### src/rtl/hazard_step_ctrl.sv
// Pipeline controller for the 5-stage MIPS core. It handles load-use and branch hazards,
// debug single-step sequencing, the halt drain, and the cycle and stall counters.
module hazard_step_ctrl #(
    parameter int DRAIN_CYCLES = 4,
    parameter int CNT_W        = 32
) (
    input  logic             CLK,
    input  logic             RESET,
    input  logic             I_IDEX_MEMREAD,
    input  logic [4:0]       I_IDEX_RT,
    input  logic [4:0]       I_ID_RS,
    input  logic [4:0]       I_ID_RT,
    input  logic             I_ID_USES_RT,
    input  logic             I_BRANCH_TAKEN,
    input  logic             I_ID_HALT,
    input  logic             I_DBG_MODE,
    input  logic             I_DBG_STEP,
    output logic             O_PIPE_EN,
    output logic             O_PC_WRITE,
    output logic             O_IFID_WRITE,
    output logic             O_IFID_FLUSH,
    output logic             O_IDEX_BUBBLE,
    output logic             O_HALTED,
    output logic [CNT_W-1:0] O_CYCLE_COUNT,
    output logic [CNT_W-1:0] O_STALL_COUNT
);

    localparam int DW = (DRAIN_CYCLES > 1) ? $clog2(DRAIN_CYCLES) : 1;
    localparam logic [DW-1:0] DRAIN_LOAD = DW'(DRAIN_CYCLES - 1);

    typedef enum logic [2:0] {
        ST_RUN,
        ST_STEP_WAIT,
        ST_STEP_EXEC,
        ST_DRAIN,
        ST_HALTED
    } state_t;

    state_t            state_q, state_d;
    logic [DW-1:0]     drain_cnt_q, drain_cnt_d;
    logic [CNT_W-1:0]  cycle_cnt_q, cycle_cnt_d;
    logic [CNT_W-1:0]  stall_cnt_q, stall_cnt_d;

    logic pipe_en;
    logic load_use;
    logic halt_accept;
    logic stall_apply;
    logic pc_write;
    logic ifid_write;
    logic ifid_flush;
    logic idex_bubble;

    always_ff @(posedge CLK or posedge RESET) begin
        if (RESET) begin
            state_q     <= ST_RUN;
            drain_cnt_q <= '0;
            cycle_cnt_q <= '0;
            stall_cnt_q <= '0;
        end else begin
            state_q     <= state_d;
            drain_cnt_q <= drain_cnt_d;
            cycle_cnt_q <= cycle_cnt_d;
            stall_cnt_q <= stall_cnt_d;
        end
    end

    // Hazard resolution; everything is masked while the pipeline is frozen.
    always_comb begin
        pipe_en     = (state_q == ST_RUN) || (state_q == ST_STEP_EXEC) || (state_q == ST_DRAIN);
        load_use    = I_IDEX_MEMREAD && (I_IDEX_RT != 5'd0) &&
                      ((I_IDEX_RT == I_ID_RS) || (I_ID_USES_RT && (I_IDEX_RT == I_ID_RT)));
        pc_write    = 1'b0;
        ifid_write  = 1'b0;
        ifid_flush  = 1'b0;
        idex_bubble = 1'b0;
        halt_accept = 1'b0;
        stall_apply = 1'b0;
        if (pipe_en) begin
            if (I_BRANCH_TAKEN) begin
                // Wrong-path halt or load-use in ID is discarded by the flush.
                pc_write    = 1'b1;
                ifid_write  = 1'b1;
                ifid_flush  = 1'b1;
                idex_bubble = 1'b1;
            end else if (state_q == ST_DRAIN) begin
                ifid_flush  = 1'b1;
            end else if (I_ID_HALT) begin
                ifid_flush  = 1'b1;
                halt_accept = 1'b1;
            end else if (load_use) begin
                idex_bubble = 1'b1;
                stall_apply = 1'b1;
            end else begin
                pc_write    = 1'b1;
                ifid_write  = 1'b1;
            end
        end
    end

    always_comb begin
        state_d     = state_q;
        drain_cnt_d = drain_cnt_q;
        case (state_q)
            ST_RUN: begin
                if (halt_accept) begin
                    state_d     = ST_DRAIN;
                    drain_cnt_d = DRAIN_LOAD;
                end else if (I_DBG_MODE) begin
                    state_d = ST_STEP_WAIT;
                end
            end
            ST_STEP_WAIT: begin
                if (I_DBG_STEP) begin
                    state_d = ST_STEP_EXEC;
                end else if (!I_DBG_MODE) begin
                    state_d = ST_RUN;
                end
            end
            ST_STEP_EXEC: begin
                if (halt_accept) begin
                    state_d     = ST_DRAIN;
                    drain_cnt_d = DRAIN_LOAD;
                end else if (I_DBG_MODE) begin
                    state_d = ST_STEP_WAIT;
                end else begin
                    state_d = ST_RUN;
                end
            end
            ST_DRAIN: begin
                // Debug mode is ignored here so the halt always retires.
                if (drain_cnt_q == '0) begin
                    state_d = ST_HALTED;
                end else begin
                    drain_cnt_d = drain_cnt_q - DW'(1);
                end
            end
            ST_HALTED: begin
                state_d = ST_HALTED;
            end
            default: begin
                state_d     = ST_RUN;
                drain_cnt_d = '0;
            end
        endcase
    end

    always_comb begin
        cycle_cnt_d = cycle_cnt_q;
        stall_cnt_d = stall_cnt_q;
        if (pipe_en) begin
            cycle_cnt_d = cycle_cnt_q + CNT_W'(1);
        end
        if (stall_apply) begin
            stall_cnt_d = stall_cnt_q + CNT_W'(1);
        end
    end

    assign O_PIPE_EN     = pipe_en;
    assign O_PC_WRITE    = pc_write;
    assign O_IFID_WRITE  = ifid_write;
    assign O_IFID_FLUSH  = ifid_flush;
    assign O_IDEX_BUBBLE = idex_bubble;
    assign O_HALTED      = (state_q == ST_HALTED);
    assign O_CYCLE_COUNT = cycle_cnt_q;
    assign O_STALL_COUNT = stall_cnt_q;

endmodule

### config.mk
export PLATFORM = ihp-sg13g2
export DESIGN_NAME = hazard_step_ctrl
export DESIGN_NICKNAME = d
export VERILOG_FILES = /design/src/rtl/hazard_step_ctrl.sv
export SDC_FILE = /design/constraint.sdc
export NUM_CORES = 1
export LEC_CHECK = 0
export BUFFER_PORTS_ARGS = -buffer_cell sg13g2_buf_2
export CAP_MARGIN = 20
export CORE_MARGIN = 30
export CORE_UTILIZATION = 35
export DETAILED_ROUTE_END_ITERATION = 7
export PLACE_DENSITY = 0.64
export SETUP_SLACK_MARGIN = 0.1
export SLEW_MARGIN = 10
export SYNTH_ARGS = -nofsm -noshare
export SYNTH_HDL_FRONTEND = slang
export SYNTH_SLANG_ARGS = --single-unit
export TNS_END_PERCENT = 30
### constraint.sdc
create_clock -name CLK -period 2.2 [get_ports CLK]
set_input_delay 0.33 -clock CLK [delete_from_list [all_inputs] [get_ports CLK]]
set_output_delay 0.33 -clock CLK [all_outputs]
set_load 0.03 [all_outputs]
# ---- Word-level counts from Yosys, hierarchy flattened
# Index checks and enable logic that the tools add are counted.
# W data, S select, Z words.
dict set report totals {
  ff_bits 69
  in_bits 23
  out_inout_bits 70
}
dict set report op_classes {
  add_sub_neg 3
  eq_ne 11
  muxes 30
  n_bitwise 1
  n_reduce_logical 13
}
# op n
set ops {}
lappend ops {{$add A32 B1 Y32 const B} 2}
lappend ops {{$mux W1} 20}
lappend ops {{$mux W3} 5}
lappend ops {{$pmux W3 S5} 1}
lappend ops {{$eq A5 B5 Y1} 2}
lappend ops {{$eq A3 B2 Y1 const B} 2}
lappend ops {{$mux W2} 3}
lappend ops {{$ne A3 B3 Y1 const B} 2}
lappend ops {{$pmux W2 S3} 1}
lappend ops {{$reduce_and A3 Y1} 2}
lappend ops {{$reduce_bool A5 Y1} 1}
lappend ops {{$ne A2 B1 Y1 const B} 2}
lappend ops {{$reduce_or A2 Y1} 2}
lappend ops {{$eq A3 B1 Y1 const B} 1}
lappend ops {{$eq A3 B3 Y1 const B} 1}
lappend ops {{$logic_and A1 B1 Y1} 3}
lappend ops {{$logic_not A3 Y1} 1}
lappend ops {{$logic_or A1 B1 Y1} 3}
lappend ops {{$logic_not A2 Y1} 1}
lappend ops {{$ne A2 B2 Y1 const B} 1}
lappend ops {{$sub A2 B1 Y2 const B} 1}
lappend ops {{$not A1 Y1} 1}

# ---- Logic depth before layout (Yosys ltp)
# Gate-level depths: netlist of run 1.
dict set report depth {
  word_depth 9
  mapped_depth 8
}

# ---- Worst setup path before layout of run 1
# Ideal clock, no wire load.
dict set report synth_path {
  path_kind {input to output}
  from {input I_IDEX_RT[3]}
  to {output O_PC_WRITE}
  t_arrival_ps 1305
  t_required_ps 1870
  path_slack_ps 565
  cell_stages 5
  path_buffers 1
  path_cell_list {or4_1 o21ai_1 nor2_1 o21ai_1 buf_1}
}
dict set report synth_via {
  elab_chain_len 9
  word_cells_on_any_way 12
  classes_between {eq/ne (2); mux (5); reduce/logical (5)}
}
# item line_no
set synth_rtl {}
lappend synth_rtl {{from (decl)} 10} ;# input logic [4:0] I_IDEX_RT,
lappend synth_rtl {{$eq A5 B5 Y1} 71} ;# ((I_IDEX_RT == I_ID_RS) || (I_ID_USES_RT && (I_IDEX_RT == I_ID_RT)));
lappend synth_rtl {{$logic_and A1 B1 Y1} 71}
lappend synth_rtl {{$logic_or A1 B1 Y1} 71}
lappend synth_rtl {{$logic_and A1 B1 Y1 *} 70} ;# load_use = I_IDEX_MEMREAD && (I_IDEX_RT != 5'd0) &&
lappend synth_rtl {{$mux W1 * (5 in series)} n/a}
lappend synth_rtl {{to (decl)} 19} ;# output logic O_PC_WRITE,
# Every way passes the cells marked *; elsewhere a longest branch is shown, timed or not.

# ---- Worst setup path after layout of run 1
dict set report layout_path {
  from {register state_q[0]}
  to {register stall_cnt_q[23], in the netlist O_STALL_COUNT[23]}
}
dict set report layout_via {
  elab_chain_len 4
  word_cells_on_any_way 8
  classes_between {eq/ne (2); mux (3); reduce/logical (3)}
}
# item line_no
set layout_rtl {}
lappend layout_rtl {{from (decl)} 39} ;# state_t state_q, state_d;
lappend layout_rtl {{from (signal assigned)} 60} ;# state_q <= state_d;
lappend layout_rtl {{$eq A3 B2 Y1 (tied with other cells)} {69, 85}}
lappend layout_rtl {{$mux W1 / $logic_or A1 B1 Y1 (equally long branches)} {85, 69}}
lappend layout_rtl {{$mux W1 / $logic_or A1 B1 Y1 (equally long branches)} {79, 69}}
lappend layout_rtl {{$mux W1 *} 78} ;# if (pipe_en) begin
lappend layout_rtl {{to (signal assigned)} 63} ;# stall_cnt_q <= stall_cnt_d;
lappend layout_rtl {{to (decl)} 42} ;# logic [CNT_W-1:0] stall_cnt_q, stall_cnt_d;
# Marks and branches as above.
# A chain may end at the register's enable or synchronous reset.

==> qor.yml, run 1 <==
worst_setup_path:
  r2r_start: "state_q[0]"
  critPathBufInv: 1
  worstSetupEndpointType: "flip-flop"
  slowest_stage: "nand3_1"
  worstSetupPathType: "flip-flop to flip-flop"
  reg2reg_depth: 7
  reg2reg_to: "O_STALL_COUNT[23]"
  rrSetupSlack_ns: 0.55
  worstPathArrival_ns: 1.86
  required_ns: 2.41
  slowest_delay_ns: 0.30
  critPathMaxFanout: 8
  crit_path_start_kind: "flip-flop"
  cp_top_family: "simple AND/OR/NAND/NOR gates"
  worstPathCellList: "or3_2, nor2_1, nand3_1, nor2_2, buf_1, nand4_1, xnor2_1"
placement:
  dp_slack_ns: 0.378
  portBuffers: 92
  globalplace.congestion: 0.547
  dp_hpwl_mm: 9.68
global_routing:
  grt_first_pass_wirelength_mm: 18.6
  grt_pass1_vias: 2658
  grt_max_degree: 17
  grt_overflow: 0
  antenna_found_initial: 0
  grt_util_all_layers_pct: 4.61
worst_hold_path:
  min_to: "state_q[0]"
  hold_depth: 3
  min_path_type: "primary input to flip-flop"
  hp-start: "I_ID_HALT"
detailed_routing:
  ant_nets: 0
  drt-initial-drc-count: 75
  drc: 0
  vias: 2480
  via_per_inst: 5.69
  wl_per_cell_um: 27.7
  drt-pass1-iter-count: 5
  wirelength_mm: 12.1
die:
  die-area_mm2: 0.0363
  die_h_um: 191
  die_w_um: 191
  initial_core_util_pct: 35.7
  core_mm2: 0.0167
  nWellTaps: 0
  io_pins: 93
  rows: 34
timing:
  relSlewSlack_pct: 89.1
  whs_ns: 0.218
  worst_slew_pin_slew_ns: 0.274
  setup_viol: 0
  timing.final.ws_setup_ns: 0.547
  drv_fanout: 1
  rsz0062_at_grt: "false"
  clock.fmax_ghz: 0.605
  drv_slew: 0
  hold_violations: 0
  fin_crit_ns: 1.65
  fin_tns_setup_ns: 0
  skew_ns: 0.00205
  fin_crit_sh_pct: 75.1
clock_tree:
  cts_root_buffer: "buf_4"
  cts_buffers: 17
  cts_resized: 0
  cts_hold_buf: 0
  post-cts-setup-buffer-count: 0
  clk_latency_ns: 0.33
  cts.sinks: 69
  cts_tree: "built"
  cts-htree-levels: 4
  clk_pin_slew_ns: 0.03
  clockBufferDepth: 2
power_and_ir_drop:
  p_comb_share_pct: 14.6
  ir_drop_uv: 6120
  p_sw_uw: 740
  pwr-share-seq_pct: 57.9
  clockPowerShare_pct: 27.4
  power_leakage_uw: 0.624
  p_per_area_mw_per_mm2: 456
  power_uw: 3330
  switching_share_pct: 22.2
  internal_power_uw: 2590
final_layout:
  area_growth_pct: 22.2
  nets: 450
  antenna_cells: 0
  drive_above_1_share_pct: 26.8
  fillers: 1024
synthesis:
  avgSynthCellArea_um2: 19.6
  synth-seq-cells: 69
  synth_area_leaders: "dfrbpq_1 (57%), xnor2_1 (12%), xor2_1 (6.3%), nand3_1 (3.2%), nand4_1 (2.9%)"
  synth.distinct_cells: 30
  synthCells: 305
  yosysWarnings: 1
  synth_ff_type: "dfrbpq_1"
  netlist_area_mm2: 0.00597
  syn_nets: 328
  synth.most_common_cell: "dfrbpq_1"
  synth_top_area_share_pct: 56.6
  yosysSeqAreaShare_pct: 56.6
  synth_top_area_cell: "dfrbpq_1"
  ys_top_cells_by_count: "dfrbpq_1 (69), xnor2_1 (48), xor2_1 (26), nand2_1 (22), nand3_1 (21)"
run:
  maxCapViolCount: 0
outcome:
  status: "finished with violations"
  violations: "fanout limit"
==> power by group through the flow <==
| stage | clock [µW] | sequential (µW) | combinational [µW] |
|---|---|---|---|
| 2_1_floorplan | 0 | 1980 | 304 |
| 3_3_place_gp | 0 | 1940 | 485 |
| 3_5_place_dp | 0 | 1950 | 495 |
| 4_1_cts | 940 | 1930 | 496 |
| 5_1_grt | 997 | 1940 | 538 |
| 6_report | 913 | 1930 | 487 |
==> cells in the final DEF, fill, tap and decap left out, types with 4 or more instances in the layout <==
cell | netlist | routed
buf_8 | 0 | 16
and2_1 | 11 | 11
nor4_1 | 6 | 6
o21ai_1 | 5 | 5
xnor2_1 | 48 | 48
buf_2 | 2 | 94
a21oi_1 | 5 | 5
inv_1 | 11 | 22
nand2_1 | 22 | 22
buf_1 | 6 | 18
dfrbpq_1 | 69 | 69
nand4_1 | 16 | 16
nor2_1 | 17 | 17
or2_1 | 4 | 4
xor2_1 | 26 | 26
and3_1 | 8 | 8
nand3_1 | 21 | 21
nor3_1 | 11 | 11
==> cell families after synthesis <==
kind of cell    share of synthesized area [%]
xor+xnor                                 18.0
simple gates                             20.5
buf+inv                                  2.79
flops                                    56.6
compound gates                           2.12
==> stage by stage <==
step	utilization (%)	area (µm²)	std cells
floorplan	-	5970	305
global placement	41.0	6850	408
detailed placement	41.0	6850	408
CTS	43.7	7300	436
global route	43.7	7300	436
finish	43.7	7300	436
==> per-layer routing <==
metal | vias to the layer above | global-route usage, % | routed length, µm
Metal2 | 1122 | 11.5 | 6660
Metal1 | 1345 | - | -
Metal3 | 13 | 7.42 | 5320
Metal4 | 0 | 0 | 80
Metal5 | - | 0 | 0
==> state kept, by name, summed over array words and instances, names as in the netlist <==
signal,cells
O_STALL_COUNT,32
drain_cnt_q,2
state_q,3
O_CYCLE_COUNT,32
==> layout make-up <==
class	count	area [µm²]	area share (%)
timing repair buffer	112	983	13.5
clock inverter	11	59.9	0.820
inverter	11	59.9	0.820
multi-input combinational	216	2430	33.2
sequential	69	3380	46.3
clock buffer	17	392	5.37
==> worst reg2reg max path, delay by kind of cell, from the launching register on <==
family / cells / stage delay, ns
XOR/XNOR: 1 / 0.12
AND/OR/NAND/NOR: 5 / 1.01
buffers and inverters: 1 / 0.18
flip-flops: 1 / 0.22
==> worst max path at each step <==
stage | start | end | slack (ns) | cells past startpoint
after global routing | state_q[0] | O_STALL_COUNT[28] | 0.38 | 7
after floorplan | RESET | O_CYCLE_COUNT[0] | 0.46 | 1
after CTS | state_q[0] | O_STALL_COUNT[23] | 0.52 | 7
after global placement | I_ID_HALT | O_STALL_COUNT[24] | 0.43 | 8
after detailed placement | I_ID_HALT | O_STALL_COUNT[23] | 0.38 | 8
final | state_q[0] | O_STALL_COUNT[23] | 0.55 | 7
No activity file was read; power rests on OpenSTA's default activity.
==> inputs of run 2 (changes only) <==
Settings changed: PLACE_DENSITY 0.64 to 0.66.
Clock period 2.2 ns to 1.46 ns, I/O delays scaled along.
==> run 2 against run 1 <==
The run still ends with fanout limit unresolved. Non-clock buffer count rose by 41. Sequential share of layout area fell by 2.4 points. Combinational power rose by 77%. Final cell count rose by 9.4%. Clock power rose by 52%. Hold slack got worse by 0.10 ns. Core utilization rose by 2.6 points. Sequential power rose by 49%. Clock skew rose by 0.00082 ns. Global-route usage rose by 0.10 points. Design area rose by 6.0%. Critical endpoint is now O_PC_WRITE.
==> qor.yml, run 2 (synthesized netlist as in run 1, its figures left out) <==
worst_setup_path:
  reg2reg_depth: 8  # +1
  crit_path_start_kind: "primary input"
  reg2reg_to: "O_CYCLE_COUNT[28]"
  worstPathCellList: "buf_2, or4_1, o21ai_1, nor2_2, o21ai_1, buf_2"
  slowest_delay_ns: 0.20  # -0.10 ns
  worstSetupPathType: "primary input to primary output"
  cp_top_family: "simple AND/OR/NAND/NOR gates"
  critPathBufInv: 2  # +1
  slowest_stage: "or4_1"
  critPathCapture: "O_PC_WRITE"
  cp_num_cells: 6  # -1
  worstPathArrival_ns: 1.10  # -0.76 ns
  worstSetupEndpointType: "primary output"
  required_ns: 1.24  # -1.17 ns
  critPathMaxFanout: 4  # -4
  startpoint: "I_IDEX_RT[3]"
  rrSetupSlack_ns: 0.16  # -0.39 ns
  r2r_start: "O_CYCLE_COUNT[19]"
worst_hold_path:
  min_path_type: "primary input to flip-flop"
  hold_depth: 3  # unchanged
power_and_ir_drop:
  ir_drop_uv: 12900  # +110%
  power_leakage_uw: 0.606  # -2.8%
  p_per_area_mw_per_mm2: 662  # +45%
  power_uw: 5120  # +54%
detailed_routing:
  dr_wl_metal3_mm: 5.50  # +3.4%
  ant_nets: 0  # unchanged
  wl_metal4_um: 30  # -63%
  drt-initial-drc-count: 108  # +44%
  wirelength_mm: 12.8  # +6.1%
  wl_per_cell_um: 26.8  # -3.1%
  via_per_inst: 5.49  # -3.4%
  highest_layer: "Metal4"
  drt-metal2-wl_mm: 7.25  # +9.0%
  drt-pass1-iter-count: 6  # +1
  drc: 0  # unchanged
  vias: 2620  # +5.6%
global_routing:
  grt_overflow: 0  # unchanged
  grt_pass1_vias: 2700  # +1.6%
  grt_first_pass_wirelength_mm: 19.1  # +2.7%
  grt_max_degree: 17  # unchanged
  grt_util_all_layers_pct: 4.72  # +0.10 points
  antenna_found_initial: 0  # unchanged
placement:
  dp_cells: 423  # +3.7%
  dp_hpwl_mm: 9.89  # +2.1%
  dp_slack_ns: -0.0231  # -0.401 ns
  portBuffers: 92  # unchanged
  globalplace.congestion: 0.534  # -2.3%
final_layout:
  area_growth_pct: 29.5
  antenna_cells: 0  # unchanged
  nets: 491  # +9.1%
  drive_above_1_share_pct: 30.6  # +3.8 points
  regArea_mm2: 0.00339  # +0.43%
  multi_input_area_mm2: 0.00249  # +2.5%
  stdcell_count: 477  # +9.4%
  final_common_cell: "buf_2"
  final_cell_mix: "buf_2 (101), dfrbpq_1 (61), buf_1 (49)"
  fillers: 986  # -3.7%
timing:
  skew_ns: 0.00287  # +0.000820 ns
  fin_crit_ns: 1.32
  whs_ns: 0.115  # -0.103 ns
  hold_violations: 0  # unchanged
  timing.final.ws_setup_ns: 0.137  # -0.410 ns
  relSlewSlack_pct: 90.4  # +1.3 points
  rsz0062_at_grt: "true"
  clock.fmax_ghz: 0.756
  fin_crit_sh_pct: 90.6
  drv_slew: 0  # unchanged
  worst_slew_pin_slew_ns: 0.241  # -0.0327 ns
  drv_fanout: 1  # unchanged
  setup_viol: 0  # unchanged
run:
  maxCapViolCount: 0  # unchanged
die:
  die-area_mm2: 0.0363  # unchanged
  initial_core_util_pct: 35.7  # unchanged
  die_w_um: 191  # unchanged
  io_pins: 93  # unchanged
  core_mm2: 0.0167  # unchanged
  rows: 34  # unchanged
  die_h_um: 191  # unchanged
  nWellTaps: 0  # unchanged
clock_tree:
  cts.sinks: 69  # unchanged
  clk_pin_slew_ns: 0.03  # about the same
  cts_root_buffer: "buf_4"
  clockBufferDepth: 2  # unchanged
  cts_hold_buf: 0  # unchanged
  cts_buffers: 17  # unchanged
  clk_latency_ns: 0.33  # about the same
  cts-htree-levels: 4  # unchanged
  cts_tree: "built"
outcome:
  status: "finished with violations"
  violations: "fanout limit"
run 2: cell count changes in the layout (fill, tap and decap cells not counted), moves of 3 or more:
cell	before	now
buf_1	18	49
nor4_2	1	5
buf_2	94	101
nor2_1	17	13
nor4_1	6	2
buf_8	16	19
nor2_2	1	5
dfrbpq_1	69	61
dfrbpq_2	0	8
run 2: power breakdown:
group / internal [µW] / switching [µW]
Sequential: 2780 / 97.3
Clock: 847 / 538
Combinational: 338 / 524
run 2: stage by stage:
step	instance area [µm²]	util (%)	TNS, ns
3_5_place_dp	6980	41.7	-0.0541
4_1_cts	7470	44.7	0
5_1_grt	7740	46.3	0
2_1_floorplan	5980	-	-0.00429
6_report	7740	46.3	0
3_3_place_gp	6980	41.7	0
run 2: layer usage:
| metal | track usage, % | vias up |
|---|---|---|
| Metal2 | 12.0 | 1189 |
| Metal5 | 0 | - |
| Metal3 | 7.40 | 11 |
| Metal1 | - | 1420 |
| Metal4 | 0 | 0 |
run 2: layout make-up:
type	instances	area share (%)
flip-flops and latches	69	43.9
clock buffers	17	5.06
clock inverters	11	0.774
inverters	11	0.797
multi-input cells	216	32.2
repair buffers	153	17.3
run 2: timing repair:
| item | 4_1_cts | 5_1_grt |
|---|---|---|
| cloned | 0 | 0 |
| setup endpoints to repair | 19 | 41 |
| gates resized for setup | 4 | 26 |
| pin swaps | 5 | 18 |
| setup buffers | 4 | 22 |
| hold endpoints to repair | 0 | 0 |
run 2: worst reg2reg max path: stages, from the launching register on:
cell and delay, ns:
dfrbpq_1 0.22, and4_1 0.20, and3_1 0.16, nand4_1 0.12, buf_2 0.12, nor3_2 0.10, buf_2 0.12, nand2_1 0.07
xnor2_1 0.09
run 2: how the worst min path moves through the flow:
| stage | to | start |
|---|---|---|
| floorplan | drain_cnt_q[1] | drain_cnt_q[1] |
| global placement | O_CYCLE_COUNT[31] | O_CYCLE_COUNT[31] |
| detailed placement | O_CYCLE_COUNT[31] | O_CYCLE_COUNT[31] |
| CTS | state_q[0] | I_DBG_MODE |
| global route | state_q[0] | I_ID_HALT |
| finish | state_q[0] | I_DBG_MODE |
